==> src/rtl/ped_pkg.sv <==
// Shared types and timing constants for the pedestrian request conditioner.
package ped_pkg;

    localparam int unsigned CLK_HZ      = 12_000_000;
    localparam int unsigned DEBOUNCE_MS = 20;

    // 20 ms at 12 MHz = 240000 samples.
    localparam int unsigned DEBOUNCE_CYCLES_DEFAULT = (CLK_HZ / 1000) * DEBOUNCE_MS;

    typedef enum logic [1:0] {
        StStableLo = 2'd0,
        StWaitHi   = 2'd1,
        StStableHi = 2'd2,
        StWaitLo   = 2'd3
    } deb_state_e;

endpackage

==> src/rtl/btn_debounce.sv <==
// Synchronises and debounces the raw button pin, producing a clean level and a
// one-cycle pulse on each accepted press.
module btn_debounce
    import ped_pkg::*;
#(
    parameter int unsigned DEBOUNCE_CYCLES = DEBOUNCE_CYCLES_DEFAULT,
    parameter bit          BTN_ACTIVE_LOW  = 1'b0,
    parameter int unsigned CNT_W           = $clog2(DEBOUNCE_CYCLES)
) (
    input  logic clk,
    input  logic rst,
    input  logic btn_raw,
    output logic btn_level,
    output logic press_pulse
);

    // The counter only ever holds 1..DEBOUNCE_CYCLES-1: the sample that would
    // reach DEBOUNCE_CYCLES moves the FSM to a stable state and clears it.
    localparam logic [CNT_W-1:0] CntLast = CNT_W'(DEBOUNCE_CYCLES - 1);
    localparam logic [CNT_W-1:0] CntOne  = CNT_W'(1);

    logic             btn_in;
    logic             s1_q, s2_q;
    deb_state_e       state_q, state_d;
    logic [CNT_W-1:0] cnt_q, cnt_d;
    logic             level_q, level_d;
    logic             pulse_q, pulse_d;

    assign btn_in = btn_raw ^ BTN_ACTIVE_LOW;

    // Two-flop synchroniser for the asynchronous pin.
    always_ff @(posedge clk) begin
        if (rst) begin
            s1_q <= 1'b0;
            s2_q <= 1'b0;
        end else begin
            s1_q <= btn_in;
            s2_q <= s1_q;
        end
    end

    // State, counter and registered outputs.
    always_ff @(posedge clk) begin
        if (rst) begin
            state_q <= StStableLo;
            cnt_q   <= '0;
            level_q <= 1'b0;
            pulse_q <= 1'b0;
        end else begin
            state_q <= state_d;
            cnt_q   <= cnt_d;
            level_q <= level_d;
            pulse_q <= pulse_d;
        end
    end

    // Next state: any sample disagreeing with the pending level restarts the wait.
    always_comb begin
        state_d = state_q;
        cnt_d   = cnt_q;
        case (state_q)
            StStableLo: begin
                cnt_d = '0;
                if (s2_q) begin
                    state_d = StWaitHi;
                    cnt_d   = CntOne;
                end
            end
            StWaitHi: begin
                if (!s2_q) begin
                    state_d = StStableLo;
                    cnt_d   = '0;
                end else if (cnt_q == CntLast) begin
                    state_d = StStableHi;
                    cnt_d   = '0;
                end else begin
                    cnt_d = cnt_q + CntOne;
                end
            end
            StStableHi: begin
                cnt_d = '0;
                if (!s2_q) begin
                    state_d = StWaitLo;
                    cnt_d   = CntOne;
                end
            end
            StWaitLo: begin
                if (s2_q) begin
                    state_d = StStableHi;
                    cnt_d   = '0;
                end else if (cnt_q == CntLast) begin
                    state_d = StStableLo;
                    cnt_d   = '0;
                end else begin
                    cnt_d = cnt_q + CntOne;
                end
            end
            default: begin
                state_d = StStableLo;
                cnt_d   = '0;
            end
        endcase
    end

    // Output decode from the next state so the level registers with the transition.
    always_comb begin
        level_d = (state_d == StStableHi) || (state_d == StWaitLo);
        pulse_d = level_d && !level_q;
    end

    assign btn_level   = level_q;
    assign press_pulse = pulse_q;

endmodule

==> src/rtl/ped_request_conditioner.sv <==
// Turns debounced button presses into a single held crossing request that the
// traffic controller clears with an acknowledge pulse.
module ped_request_conditioner
    import ped_pkg::*;
#(
    parameter int unsigned DEBOUNCE_CYCLES = DEBOUNCE_CYCLES_DEFAULT,
    parameter bit          BTN_ACTIVE_LOW  = 1'b0,
    parameter int unsigned CNT_W           = $clog2(DEBOUNCE_CYCLES)
) (
    input  logic clk,
    input  logic rst,
    input  logic btn_raw,
    input  logic walk_active,
    input  logic req_ack,
    output logic btn_level,
    output logic press_pulse,
    output logic req_pending,
    output logic press_ignored
);

    logic pulse;
    logic req_q, req_d;

    btn_debounce #(
        .DEBOUNCE_CYCLES (DEBOUNCE_CYCLES),
        .BTN_ACTIVE_LOW  (BTN_ACTIVE_LOW),
        .CNT_W           (CNT_W)
    ) u_btn_debounce (
        .clk         (clk),
        .rst         (rst),
        .btn_raw     (btn_raw),
        .btn_level   (btn_level),
        .press_pulse (pulse)
    );

    // Request latch register.
    always_ff @(posedge clk) begin
        if (rst) begin
            req_q <= 1'b0;
        end else begin
            req_q <= req_d;
        end
    end

    // Ack has priority over a new press; a press only sets an idle latch.
    always_comb begin
        req_d = req_q;
        if (req_ack) begin
            req_d = 1'b0;
        end else if (pulse && !walk_active && !req_q) begin
            req_d = 1'b1;
        end
    end

    // A press that cannot set the latch is reported as discarded.
    always_comb begin
        press_ignored = pulse && (walk_active || req_q || req_ack);
    end

    assign press_pulse = pulse;
    assign req_pending = req_q;

endmodule

==> config.mk <==
export PLATFORM = asap7
export DESIGN_NAME = ped_request_conditioner
export DESIGN_NICKNAME = d
export VERILOG_FILES = /design/src/rtl/ped_pkg.sv /design/src/rtl/btn_debounce.sv /design/src/rtl/ped_request_conditioner.sv
export SDC_FILE = /design/constraint.sdc
export NUM_CORES = 1
export LEC_CHECK = 0
export BUFFER_PORTS_ARGS = -buffer_cell BUFx4_ASAP7_75t_R
export CORE_AREA = 2 2 8.2 8.4
export CORNER = WC
export DETAILED_ROUTE_END_ITERATION = 8
export DIE_AREA = 0 0 10.2 10.4
export GPL_TIMING_DRIVEN = 0
export PLACE_DENSITY = 0.68
export SYNTH_ARGS = -nofsm -noshare
export SYNTH_HDL_FRONTEND = slang
export SYNTH_SLANG_ARGS = --single-unit
==> constraint.sdc <==
# times in ps, capacitances in fF
create_clock -name clk -period 610 [get_ports clk]
set_input_delay 91.5 -clock clk [delete_from_list [all_inputs] [get_ports clk]]
set_output_delay 91.5 -clock clk [all_outputs]
set_load 3 [all_outputs]
Word-level counts from Yosys, hierarchy flattened
Cells that the tools add are included.
{"block": "op_classes", "n_addsub": 1, "eq_ne": 6, "n_mux": 13, "n_reduce_logical": 12}
{"cell": "$pmux 18 s4", "n": 1}
{"cell": "$mux 18", "n": 3}
{"cell": "$add 18x1->18 const B", "n": 1}
{"cell": "$eq 18x18->1 const B", "n": 1}
{"cell": "$mux 2", "n": 6}
{"cell": "$eq 2x2->1 const B", "n": 4}
{"cell": "$pmux 2 s4", "n": 1}
{"cell": "$logic_and 1x1->1", "n": 4}
{"cell": "$logic_not 1->1", "n": 3}
{"cell": "$logic_or 1x1->1", "n": 3}
{"cell": "$eq 2x1->1 const B", "n": 1}
{"cell": "$logic_not 2->1", "n": 1}
{"cell": "$mux 1", "n": 2}
{"cell": "$reduce_or 2->1", "n": 1}
{"block": "word_totals", "regBits": 25, "inputBits": 5, "out_inout_bits": 4, "wordCells": 39}

Logic depth before layout (Yosys ltp)
Gate-level depths: netlist of the first run.
{"block": "depth", "depth_word": 7, "ltp_mapped": 6}

Cells and area by module
From an unflattened synthesis of the first run, not the netlist that was laid out.
{"block": "hier_totals", "hier_cells": 120, "area_unflattened_um2": 16.738}
{"module": "btn_debounce", "instances": 1, "cells_each": 111, "area_each_um2": 15.805, "seq_area_each_um2": 6.707}
{"module": "ped_request_conditioner", "instances": 1, "cells_each": 9, "area_each_um2": 0.933, "seq_area_each_um2": 0.292}

Worst setup path after synthesis of the first run
OpenSTA, ideal clock, no wires.
{"block": "synth_path", "path_kind": "register to register", "startpoint": "register u_btn_debounce.cnt_q[0]", "endpoint": "register u_btn_debounce.cnt_q[0]", "arrival_ps": 422.7, "setup_slack_ps": 179.4, "path_stages_with_launch": 7, "path_buffers": 2, "path_cell_list": "DFFHQNx1 -> OR4x1 -> BUFx6f -> OR5x1 -> OR3x1 -> OA211x2 -> BUFx6f"}
{"block": "synth_between", "elab_chain_len": 4, "elab_cells_between_ends": 6, "classes_between": "add/sub: 1; eq/ne: 1; mux: 4"}
{"element": "from (decl)", "line_no": "btn_debounce.sv:25", "text": "logic [CNT_W-1:0] cnt_q, cnt_d;"}
{"element": "from (signal assigned)", "line_no": "btn_debounce.sv:51", "text": "cnt_q <= cnt_d;"}
{"element": "$add 18x1->18 or $eq 18x18->1 (tied branches)"}
{"element": "$mux 18 *", "line_no": "btn_debounce.sv:73, btn_debounce.sv:91"}
{"element": "$mux 18 (on tied branches)", "line_no": "btn_debounce.sv:88, btn_debounce.sv:70"}
{"element": "$pmux 18 s4 *", "line_no": "btn_debounce.sv:61", "text": "case (state_q)"}
Mark *: on every way between the ends. The rest lies on a longest branch, timed or not.
A chain may end at the register's enable or synchronous reset.

Final worst setup path of the first run
Ends and elaborated chain as after synthesis.

==> results of run 1 <==
[placed cells by master (no fill, tap or decap)]
| cell type | count |
|---|---|
| BUFx2 | 6 |
| AND5x1 | 2 |
| NOR3x1 | 1 |
| XNOR2x2 | 2 |
| AND4x1 | 11 |
| NOR2x1 | 2 |
| XOR2x2 | 3 |
| OR5x2 | 2 |
| BUFx4 | 8 |
| OR5x1 | 2 |
| INVx1 | 13 |
| OR4x1 | 3 |
| AND2x2 | 5 |
| OA211x2 | 1 |
| AND3x1 | 8 |
| DFFHQNx1 | 24 |
| OR3x1 | 13 |
| BUFx6f | 2 |
| NAND2x1 | 5 |
| OA21x2 | 1 |
| OAI21x1 | 10 |
| OR4x2 | 2 |
| OR2x2 | 9 |
[critical path, stage by stage (launching register included)]
cell and delay, ps:
DFFHQNx1 113, OR4x1 74, BUFx6f 39, OR5x1 89
OR3x1 53, OA211x2 59, BUFx6f 27
[metrics by stage]
step / instances / total power (W) / utilization [%] / setup slack (ps)
2_1_floorplan: 124 / 0.0000393 / - / 179
3_3_place_gp: 178 / 0.0000400 / 49.2 / 164
3_5_place_dp: 178 / 0.0000400 / 49.2 / 164
4_1_cts: 181 / 0.0000527 / 49.8 / 163
5_1_grt: 181 / 0.0000537 / 49.8 / 150
6_report: 181 / 0.0000523 / 49.8 / 163
[sequential cells by signal (all words and copies together), names as in the netlist]
name,count
u_btn_debounce.cnt_q,18
req_pending,1
u_btn_debounce.btn_level,1
u_btn_debounce.press_pulse,1
u_btn_debounce.s1_q,1
u_btn_debounce.s2_q,1
u_btn_debounce.state_q,1
[cell type report]
class	instances	area (um2)	area share, %
repair buffers	8	0.816	4.33
clock buffers	3	0.219	1.16
inverters	13	0.569	3.01
multi-input cells	82	8.41	44.6
flip-flops and latches	24	7.00	37.1
plain buffers	5	0.510	2.70
well taps	46	1.34	7.11
[worst min path at each step]
stage | to | cells after the start
floorplan | u_btn_debounce.s2_q$_SDFF_PP0_ | 1
detailed placement | u_btn_debounce.s2_q$_SDFF_PP0_ | 1
global placement | u_btn_debounce.s2_q$_SDFF_PP0_ | 1
finish | u_btn_debounce.s2_q$_SDFF_PP0_ | 2
global route | u_btn_debounce.s2_q$_SDFF_PP0_ | 2
CTS | u_btn_debounce.s2_q$_SDFF_PP0_ | 2
[per-layer routing]
metal	GRT usage (%)	share of wire, %	up-vias
M7	0	0	-
M6	0	0	0
M5	1.19	2.3	0
M4	0.975	4.5	6
M3	6.20	48	30
M2	7.73	44	612
M1	-	-	461
[power breakdown]
part / internal, W / switching [W] / leakage, nW
logic: 0.000000951 / 0.000000482 / 175
registers: 0.0000366 / 0.000000206 / 60.8
clock network: 0.00000400 / 0.00000984 / 2.83
[logic make-up (layout without fill, tap and decap cells)]
kind of cell | Yosys count | after routing | synth area share, %
buf+inv | 18 | 29 | 6.54
flops | 24 | 24 | 42.4
xor+xnor | 5 | 5 | 4.86
compound gates | 12 | 12 | 8.40
simple gates | 65 | 65 | 37.8
==> impl_metrics.tcl, run 1 <==
set metrics [dict create \
    status "finished, final reports clean" \
    crit_path_end "u_btn_debounce.cnt_q[0]$_SDFF_PP0_" \
    synth.top_cells.by_count "DFFHQNx1, INVx1, OR3x1, AND4x1, OAI21x1" \
    fin_crit_sh_pct 73.2 \
    leakage_nw 239 \
    wl_per_cell_um 1.46 \
    cts_buffer_depth 2 \
    reg2reg_depth 6 \
    finalSetupViolCount 0 \
    cts_sinks 24 \
    seq_area_frac_synth_pct 42.4 \
    maxSlewViolCount 0 \
    avgSynthCellArea_um2 0.133 \
    crit_required_ps 689 \
    track_usage_pct 3.30 \
    min-delay-path-class "in -> reg" \
    rsz0062_at_grt "false" \
    detail-route-antenna-nets 0 \
    area_growth_pct 14.4 \
    core_um2 37.9 \
    die_area_um2 106 \
    r2r_slack_ps 163 \
    placed_cell_area_um2 18.6 \
    m3WireLength_um 128 \
    crit_type "reg -> reg" \
    dr.pass1.iters 2 \
    fill_cells 203 \
    grt_pass1_wl_um 462 \
    synth_seq_cells 24 \
    rows 23 \
    timing.rr.start "u_btn_debounce.cnt_q[0]$_SDFF_PP0_" \
    yosys.area.top_type "DFFHQNx1" \
    start_kind "flop" \
    htree_levels 1 \
    drive_gt1_share_pct 30.4 \
    clkTransAtPathRegs_ps 57 \
    ctsResizeCount 0 \
    grt_pass1_vias 1059 \
    pin_count 9 \
    dp_hpwl_um 204 \
    synthTopCellsByArea "DFFHQNx1, OAI21x1, OR3x1" \
    die_h_um 10.4 \
    ys_types 22 \
    cp.arrival_ps 526 \
    synth.most_common_cell "DFFHQNx1" \
    startpoint "u_btn_debounce.cnt_q[0]$_SDFF_PP0_" \
    async_flop_share_pct 0 \
    via_count 1109 \
    fmax_mhz 2240 \
    viasPerCell 6.13 \
    grt_overflow_total 0 \
    syn_nets 129 \
    p_per_area_mw_per_mm2 2770 \
    ys.flop_type "DFFHQNx1" \
    die_x_um 10.2 \
    port_buffers 8 \
    crit_fanout 10 \
    cts_root_buffer "BUFx2" \
    grt_max_degree 13 \
    synth_top_area_share_pct 42.4 \
    wl_m2_um 117 \
    fin_setup_tns_ps 0 \
    postCtsSetupBuffers 0 \
    remaining_drc_errors 0 \
    max_slew_margin_pct 72.2 \
    crit_path_end_kind "flop" \
    wl_m4_um 12 \
    clk_latency_ps 71 \
    cts_hold_buf 0 \
    fin_skew_ps 7.13 \
    cap_violations 0 \
    finalWirelength_um 265 \
    timing.hold.ws_ps 36.4 \
    cts_buffers 3 \
    reg2reg_to "u_btn_debounce.cnt_q[0]$_SDFF_PP0_" \
    place.gp.congestion 0.484 \
    syn_inst 124 \
    ir_drop_mv 1.12 \
    drtIter0Drc 22 \
    min_from "rst" \
    initial_core_util_pct 43.5 \
    design_area_um2 18.9 \
    nets 142 \
    synthesis.area_um2 16.5 \
    period_minus_slack_ps 447 \
    yosysWarnings 1 \
    tightest_slew_ps 88.9 \
    hold_viol_final 0 \
    cts_tree "built" \
    num_antenna_cells 0 \
]
Note: power is estimated with default switching activity, not from simulation.
==> inputs of run 2 (changes only) <==
- ABC_AREA: not set -> 1
- CORE_AREA: 2 2 8.2 8.4 -> 2 2 8.6 8.8
- DIE_AREA: 0 0 10.2 10.4 -> 0 0 10.6 10.8
- PLACE_DENSITY: 0.68 -> 0.67
- clock period: 610 -> 470 ps (I/O delays scaled with it)
==> run 2 against run 1 <==
Core utilization decreased by 0.17 points. Synthesized area rose by 13%. Die area increased by 7.9%. Sequential power up 30%. Non-clock buffer count is 4 lower. Critical endpoint is now u_btn_debounce.cnt_q[17]$_SDFF_PP0_.
==> impl_metrics.tcl, run 2 <==
set metrics [dict create \
    status "finished, final reports clean" \
    remaining_drc_errors 0 \
    core_um2 42.3 \
    crit_type "reg -> reg" \
    viasPerCell 5.25 \
    final_common_cell "DFFHQNx1" \
    power_frac_seq_pct 69.8 \
    rsz0062_at_grt "false" \
    finalSetupViolCount 0 \
    port_buffers 8 \
    async_flop_share_pct 0 \
    synth.most_common_cell "DFFHQNx1" \
    dr.pass1.iters 2 \
    place.gp.congestion 0.513 \
    ctsResizeCount 0 \
    crit_required_ps 521 \
    yosys.area.top_type "DFFHQNx1" \
    cts_root_buffer "BUFx2" \
    die_h_um 10.8 \
    layout_common_cells "DFFHQNx1, NOR2x1, INVx1, AND2x2, NAND2x1" \
    period_minus_slack_ps 425 \
    yosysWarnings 1 \
    dp_hpwl_um 205 \
    power.switching_w 0.0000146 \
    die_area_um2 114 \
    hold_viol_final 0 \
    cts_tree "built" \
    p_per_area_mw_per_mm2 3260 \
    pin_count 9 \
    combPwrFrac_pct 2.9 \
    fin_crit_sh_pct 90.4 \
    cp.arrival_ps 476 \
    synthTopCellsByArea "DFFHQNx1, NOR2x1, XOR2x2" \
    via_count 1056 \
    cts_sinks 24 \
    fmax_mhz 2350 \
    worst_slack_ps 45.2 \
    cap_violations 0 \
    clk_latency_ps 71 \
    maxSlewViolCount 0 \
    cp_top_family "simple AND/OR/NAND/NOR gates" \
    synth_top_area_share_pct 37.7 \
    drive_gt1_share_pct 27.5 \
    clkTransAtPathRegs_ps 60 \
    fin_skew_ps 6.54 \
    crit_path_end_kind "flop" \
    fill_cells 217 \
    finalWirelength_um 254 \
    path_cells "NOR2x2 -> NAND2x2 -> NOR2x2 -> NAND2x2 -> OAI21x1 -> BUFx12f -> AOI21x1" \
    path_buf_inv 1 \
    area_growth_pct 13.1 \
    rows 24 \
    start_kind "flop" \
    detail-route-antenna-nets 0 \
    clkPwrFrac_pct 27.3 \
    track_usage_pct 2.87 \
    min-delay-path-class "in -> reg" \
    ys_types 21 \
    synth_seq_cells 24 \
    p_int_w 0.0000537 \
    synth.top_cells.by_count "DFFHQNx1, NOR2x1, INVx1, AND2x2, NAND2x1" \
    num_antenna_cells 0 \
    grt_max_degree 13 \
    leakage_nw 252 \
    syn_inst 142 \
    preCtsSetupSlack_ps 50.2 \
    die_x_um 10.6 \
    final_core_util_pct 49.6 \
    tightest_slew_ps 162 \
    max_slew_margin_pct 49.5 \
    ys.flop_type "DFFHQNx1" \
    seq_area_frac_synth_pct 37.7 \
    avgSynthCellArea_um2 0.131 \
    p_sw_share_pct 21.3 \
    drtIter0Drc 47 \
    largest-register "u_btn_debounce.cnt_q" \
    initial_core_util_pct 43.9 \
    crit_fanout 10 \
    grt_overflow_total 0 \
    syn_nets 147 \
    cts_buffer_depth 2 \
    grt_pass1_wl_um 428 \
    synthesis.area_um2 18.6 \
    cts_hold_buf 0 \
    htree_levels 1 \
    ir_drop_mv 0.900 \
    cp_slowest_stage_delay_ps 113 \
    fin_setup_tns_ps 0 \
    wl_per_cell_um 1.26 \
    cts_buffers 3 \
    grt_pass1_vias 1013 \
    slowest_stage "DFFHQNx1" \
    postCtsSetupBuffers 0 \
    largest_reg_flops 18 \
    nets 160 \
]
-- run 2: cell count changes in the layout (fill, tap and decap cells not counted), moves of 7 or more --
| cell | change |
|---|---|
| NOR2x1 | +21 |
| OR3x1 | -12 |
| INVx1 | +9 |
| OR2x2 | -9 |
| AND4x1 | -7 |
-- run 2: area by class of cell --
type	count	area [um2]	share of cell area [%]
inverter	24	1.08	5.14
sequential	24	7.00	33.3
timing repair buffer	8	0.816	3.89
tap	48	1.40	6.66
buffer	1	0.262	1.25
clock buffer	3	0.219	1.04
multi-input combinational	93	10.2	48.7
-- run 2: final timing paths --
path / cells past startpoint / to / slack [ps] / from
worst max-delay path: 7 / u_btn_debounce.cnt_q[17]$_SDFF_PP0_ / 45 / u_btn_debounce.cnt_q[0]$_SDFF_PP0_
worst min-delay path: 2 / u_btn_debounce.s2_q$_SDFF_PP0_ / 10 / rst
worst max register to register: 7 / u_btn_debounce.cnt_q[17]$_SDFF_PP0_ / 45 / u_btn_debounce.cnt_q[0]$_SDFF_PP0_
worst min register to register: 1 / u_btn_debounce.s2_q$_SDFF_PP0_ / 72 / u_btn_debounce.s1_q$_SDFF_PP0_
-- run 2: power groups by stage --
stage,Sequential (W),Combinational [W],Clock (W)
floorplan,0.0000499,0.00000110,0
global placement,0.0000499,0.00000198,0
detailed placement,0.0000499,0.00000200,0
CTS,0.0000478,0.00000201,0.0000191
global route,0.0000479,0.00000209,0.0000203
finish,0.0000478,0.00000200,0.0000187
-- run 2: cell families (layout without fill, tap and decap cells) --
logic type                count (synthesis)  after routing  synth area share, %
and+or+nand+nor                          68             68                 37.3
buffers and inverters                    25             36                 7.22
DFF                                      24             24                 37.7
AOI/OAI and AO/OA                        16             16                 10.0
xor gates and xnor gates                  9              9                 7.77
-- run 2: per-stage QoR --
| stage | instance area [um2] | hold WS (ps) | power (W) | cells |
|---|---|---|---|---|
| global placement | 20.8 | 72.4 | 0.0000519 | 198 |
| CTS | 21.0 | 9.53 | 0.0000689 | 201 |
| global route | 21.0 | 6.73 | 0.0000703 | 201 |
| finish | 21.0 | 10.4 | 0.0000686 | 201 |
| detailed placement | 20.8 | 72.3 | 0.0000519 | 198 |
| floorplan | 18.6 | 63.3 | 0.0000510 | 142 |
-- run 2: layer usage --
layer | wire [um] | global-route usage [%]
M3 | 119 | 5.56
M2 | 117 | 6.51
M6 | 0 | 0
M7 | 0 | 0
M5 | 3 | 0.890
M4 | 14 | 0.955
==> inputs of run 3 (changes only) <==
- CORE_AREA: 2 2 8.6 8.8 -> 2 2 7.8 8
- DIE_AREA: 0 0 10.6 10.8 -> 0 0 9.8 10
- PLACE_DENSITY: 0.67 -> 0.82
==> run 3 against run 2 <==
Non-clock buffer count is the same. Clock skew grew 0.76 ps. Critical path depth is the same. Combinational power is essentially flat. Via count shrank 0.38%. Critical path type unchanged.
==> impl_metrics.tcl, run 3 (synthesis gave the netlist of run 2 again) <==
set metrics [dict create \
    status "finished, final reports clean" \
    via_count 1052 \
    cp.arrival_ps 480 \
    period_minus_slack_ps 427 \
    largest-register "u_btn_debounce.cnt_q" \
    clk_latency_ps 73 \
    crit_path_end_kind "flop" \
    drive_gt1_share_pct 27.9 \
    tightest_slew_ps 164 \
    cts_tree "built" \
    cts_sinks 24 \
    rows 21 \
    pin_count 9 \
    slowest_stage "DFFHQNx1" \
    leakage_nw 254 \
    final_common_cell "DFFHQNx1" \
    cts_buffer_depth 2 \
    timing.hold.ws_ps 6.60 \
    crit_required_ps 522 \
    maxSlewViolCount 0 \
    power_w 0.0000723 \
    die_h_um 10 \
    cts_hold_buf 0 \
    area_growth_pct 12.8 \
    instances_no_fill 196 \
    finalSetupViolCount 0 \
    drtIter0Drc 15 \
    fin_skew_ps 7.30 \
    power.switching_w 0.0000153 \
    clkPwrFrac_pct 31.0 \
    dp_cells 192 \
    remaining_drc_errors 0 \
    fin_crit_sh_pct 90.9 \
    crit_fanout 10 \
    largest_reg_flops 18 \
    viasPerCell 5.37 \
    dp_hpwl_um 212 \
    power_frac_seq_pct 66.2 \
    fmax_mhz 2340 \
    finalWirelength_um 259 \
    cp_slowest_stage_delay_ps 114 \
    die_area_um2 98.0 \
    postCtsSetupBuffers 0 \
    cts_buffers 3 \
    min_to "u_btn_debounce.s2_q$_SDFF_PP0_" \
    min_path_cells 2 \
    grt_pass1_wl_um 445 \
    hold_viol_final 0 \
    grt_max_degree 14 \
    cap_violations 0 \
    ctsResizeCount 0 \
    timing.rr.start "u_btn_debounce.cnt_q[0]$_SDFF_PP0_" \
    track_usage_pct 3.42 \
    place.gp.congestion 0.512 \
    cts_root_buffer "BUFx2" \
    initial_core_util_pct 57.2 \
    port_buffers 8 \
    layout_common_cells "DFFHQNx1, NOR2x1, INVx1, AND2x2, NAND2x1" \
    crit_type "reg -> reg" \
    reg2reg_to "u_btn_debounce.cnt_q[17]$_SDFF_PP0_" \
    grt_overflow_total 0 \
    htree_levels 1 \
    nets 160 \
    combPwrFrac_pct 2.8 \
    detail-route-antenna-nets 0 \
    rsz0062_at_grt "false" \
    r2r_slack_ps 43 \
    clkTransAtPathRegs_ps 64 \
    num_antenna_cells 0 \
    min-delay-path-class "in -> reg" \
    dr.pass1.iters 3 \
    max_slew_margin_pct 48.8 \
    die_x_um 9.80 \
    start_kind "flop" \
    p_per_area_mw_per_mm2 3450 \
    grt_pass1_vias 1098 \
    reg2reg_depth 7 \
    p_sw_share_pct 21.2 \
    min_from "rst" \
    fin_setup_tns_ps 0 \
    ir_drop_mv 1.94 \
    path_cells "NOR2x2 -> NAND2x2 -> NOR2x2 -> NAND2x2 -> OAI21x1 -> BUFx12f -> AOI21x1" \
    core_um2 32.5 \
    final_core_util_pct 64.6 \
    p_int_w 0.0000567 \
    wl_per_cell_um 1.32 \
]
-- run 3: how the worst max path moves through the flow --
stage                                       startpoint                                  end  slack, ps  cells past startpoint
finish              u_btn_debounce.cnt_q[0]$_SDFF_PP0_  u_btn_debounce.cnt_q[17]$_SDFF_PP0_         43                      7
global route        u_btn_debounce.cnt_q[0]$_SDFF_PP0_  u_btn_debounce.cnt_q[17]$_SDFF_PP0_         25                      7
CTS                 u_btn_debounce.cnt_q[0]$_SDFF_PP0_  u_btn_debounce.cnt_q[17]$_SDFF_PP0_         41                      7
detailed placement  u_btn_debounce.cnt_q[0]$_SDFF_PP0_  u_btn_debounce.cnt_q[17]$_SDFF_PP0_         50                      7
global placement    u_btn_debounce.cnt_q[0]$_SDFF_PP0_  u_btn_debounce.cnt_q[17]$_SDFF_PP0_         51                      7
floorplan           u_btn_debounce.cnt_q[0]$_SDFF_PP0_  u_btn_debounce.cnt_q[17]$_SDFF_PP0_         82                      7
-- run 3: cell type report --
type / instances / area (um2)
tap: 42 / 1.22
sequential: 24 / 7.00
clock buffer: 4 / 0.335
inverter: 24 / 1.08
fill: 174 / 11.5
timing repair buffer: 8 / 0.816
buffer: 1 / 0.262
multi-input combinational: 93 / 10.2
-- run 3: through the flow --
| stage | setup slack [ps] | instance area (um2) |
|---|---|---|
| final | 42.6 | 21.0 |
| after global routing | 25.3 | 21.0 |
| after CTS | 40.6 | 21.0 |
| after detailed placement | 50.0 | 20.6 |
| after global placement | 51.4 | 20.6 |
| after floorplan | 81.8 | 18.6 |
-- run 3: layer usage --
| layer | GRT usage, % | up-vias | wire length, um |
|---|---|---|---|
| M4 | 1.02 | 9 | 10 |
| M2 | 6.11 | 555 | 94 |
| M5 | 1.39 | 0 | 7 |
| M6 | 0 | 0 | 0 |
| M3 | 7.91 | 24 | 147 |
| M1 | - | 464 | - |
| M7 | 0 | - | 0 |
-- run 3: power by group through the flow --
| stage | clock (W) | combinational [W] | sequential (W) |
|---|---|---|---|
| 2_1_floorplan | 0 | 0.00000110 | 0.0000499 |
| 3_3_place_gp | 0 | 0.00000195 | 0.0000499 |
| 3_5_place_dp | 0 | 0.00000200 | 0.0000499 |
| 4_1_cts | 0.0000225 | 0.00000201 | 0.0000479 |
| 5_1_grt | 0.0000241 | 0.00000209 | 0.0000479 |
| 6_report | 0.0000224 | 0.00000200 | 0.0000479 |
-- run 3: worst max-delay path: cells and delay by family (launching register included) --
kind	cells	cell delay (ps)
AOI/OAI and AO/OA	2	88
buffers and inverters	1	56
DFF	1	114
and+or+nand+nor	4	144
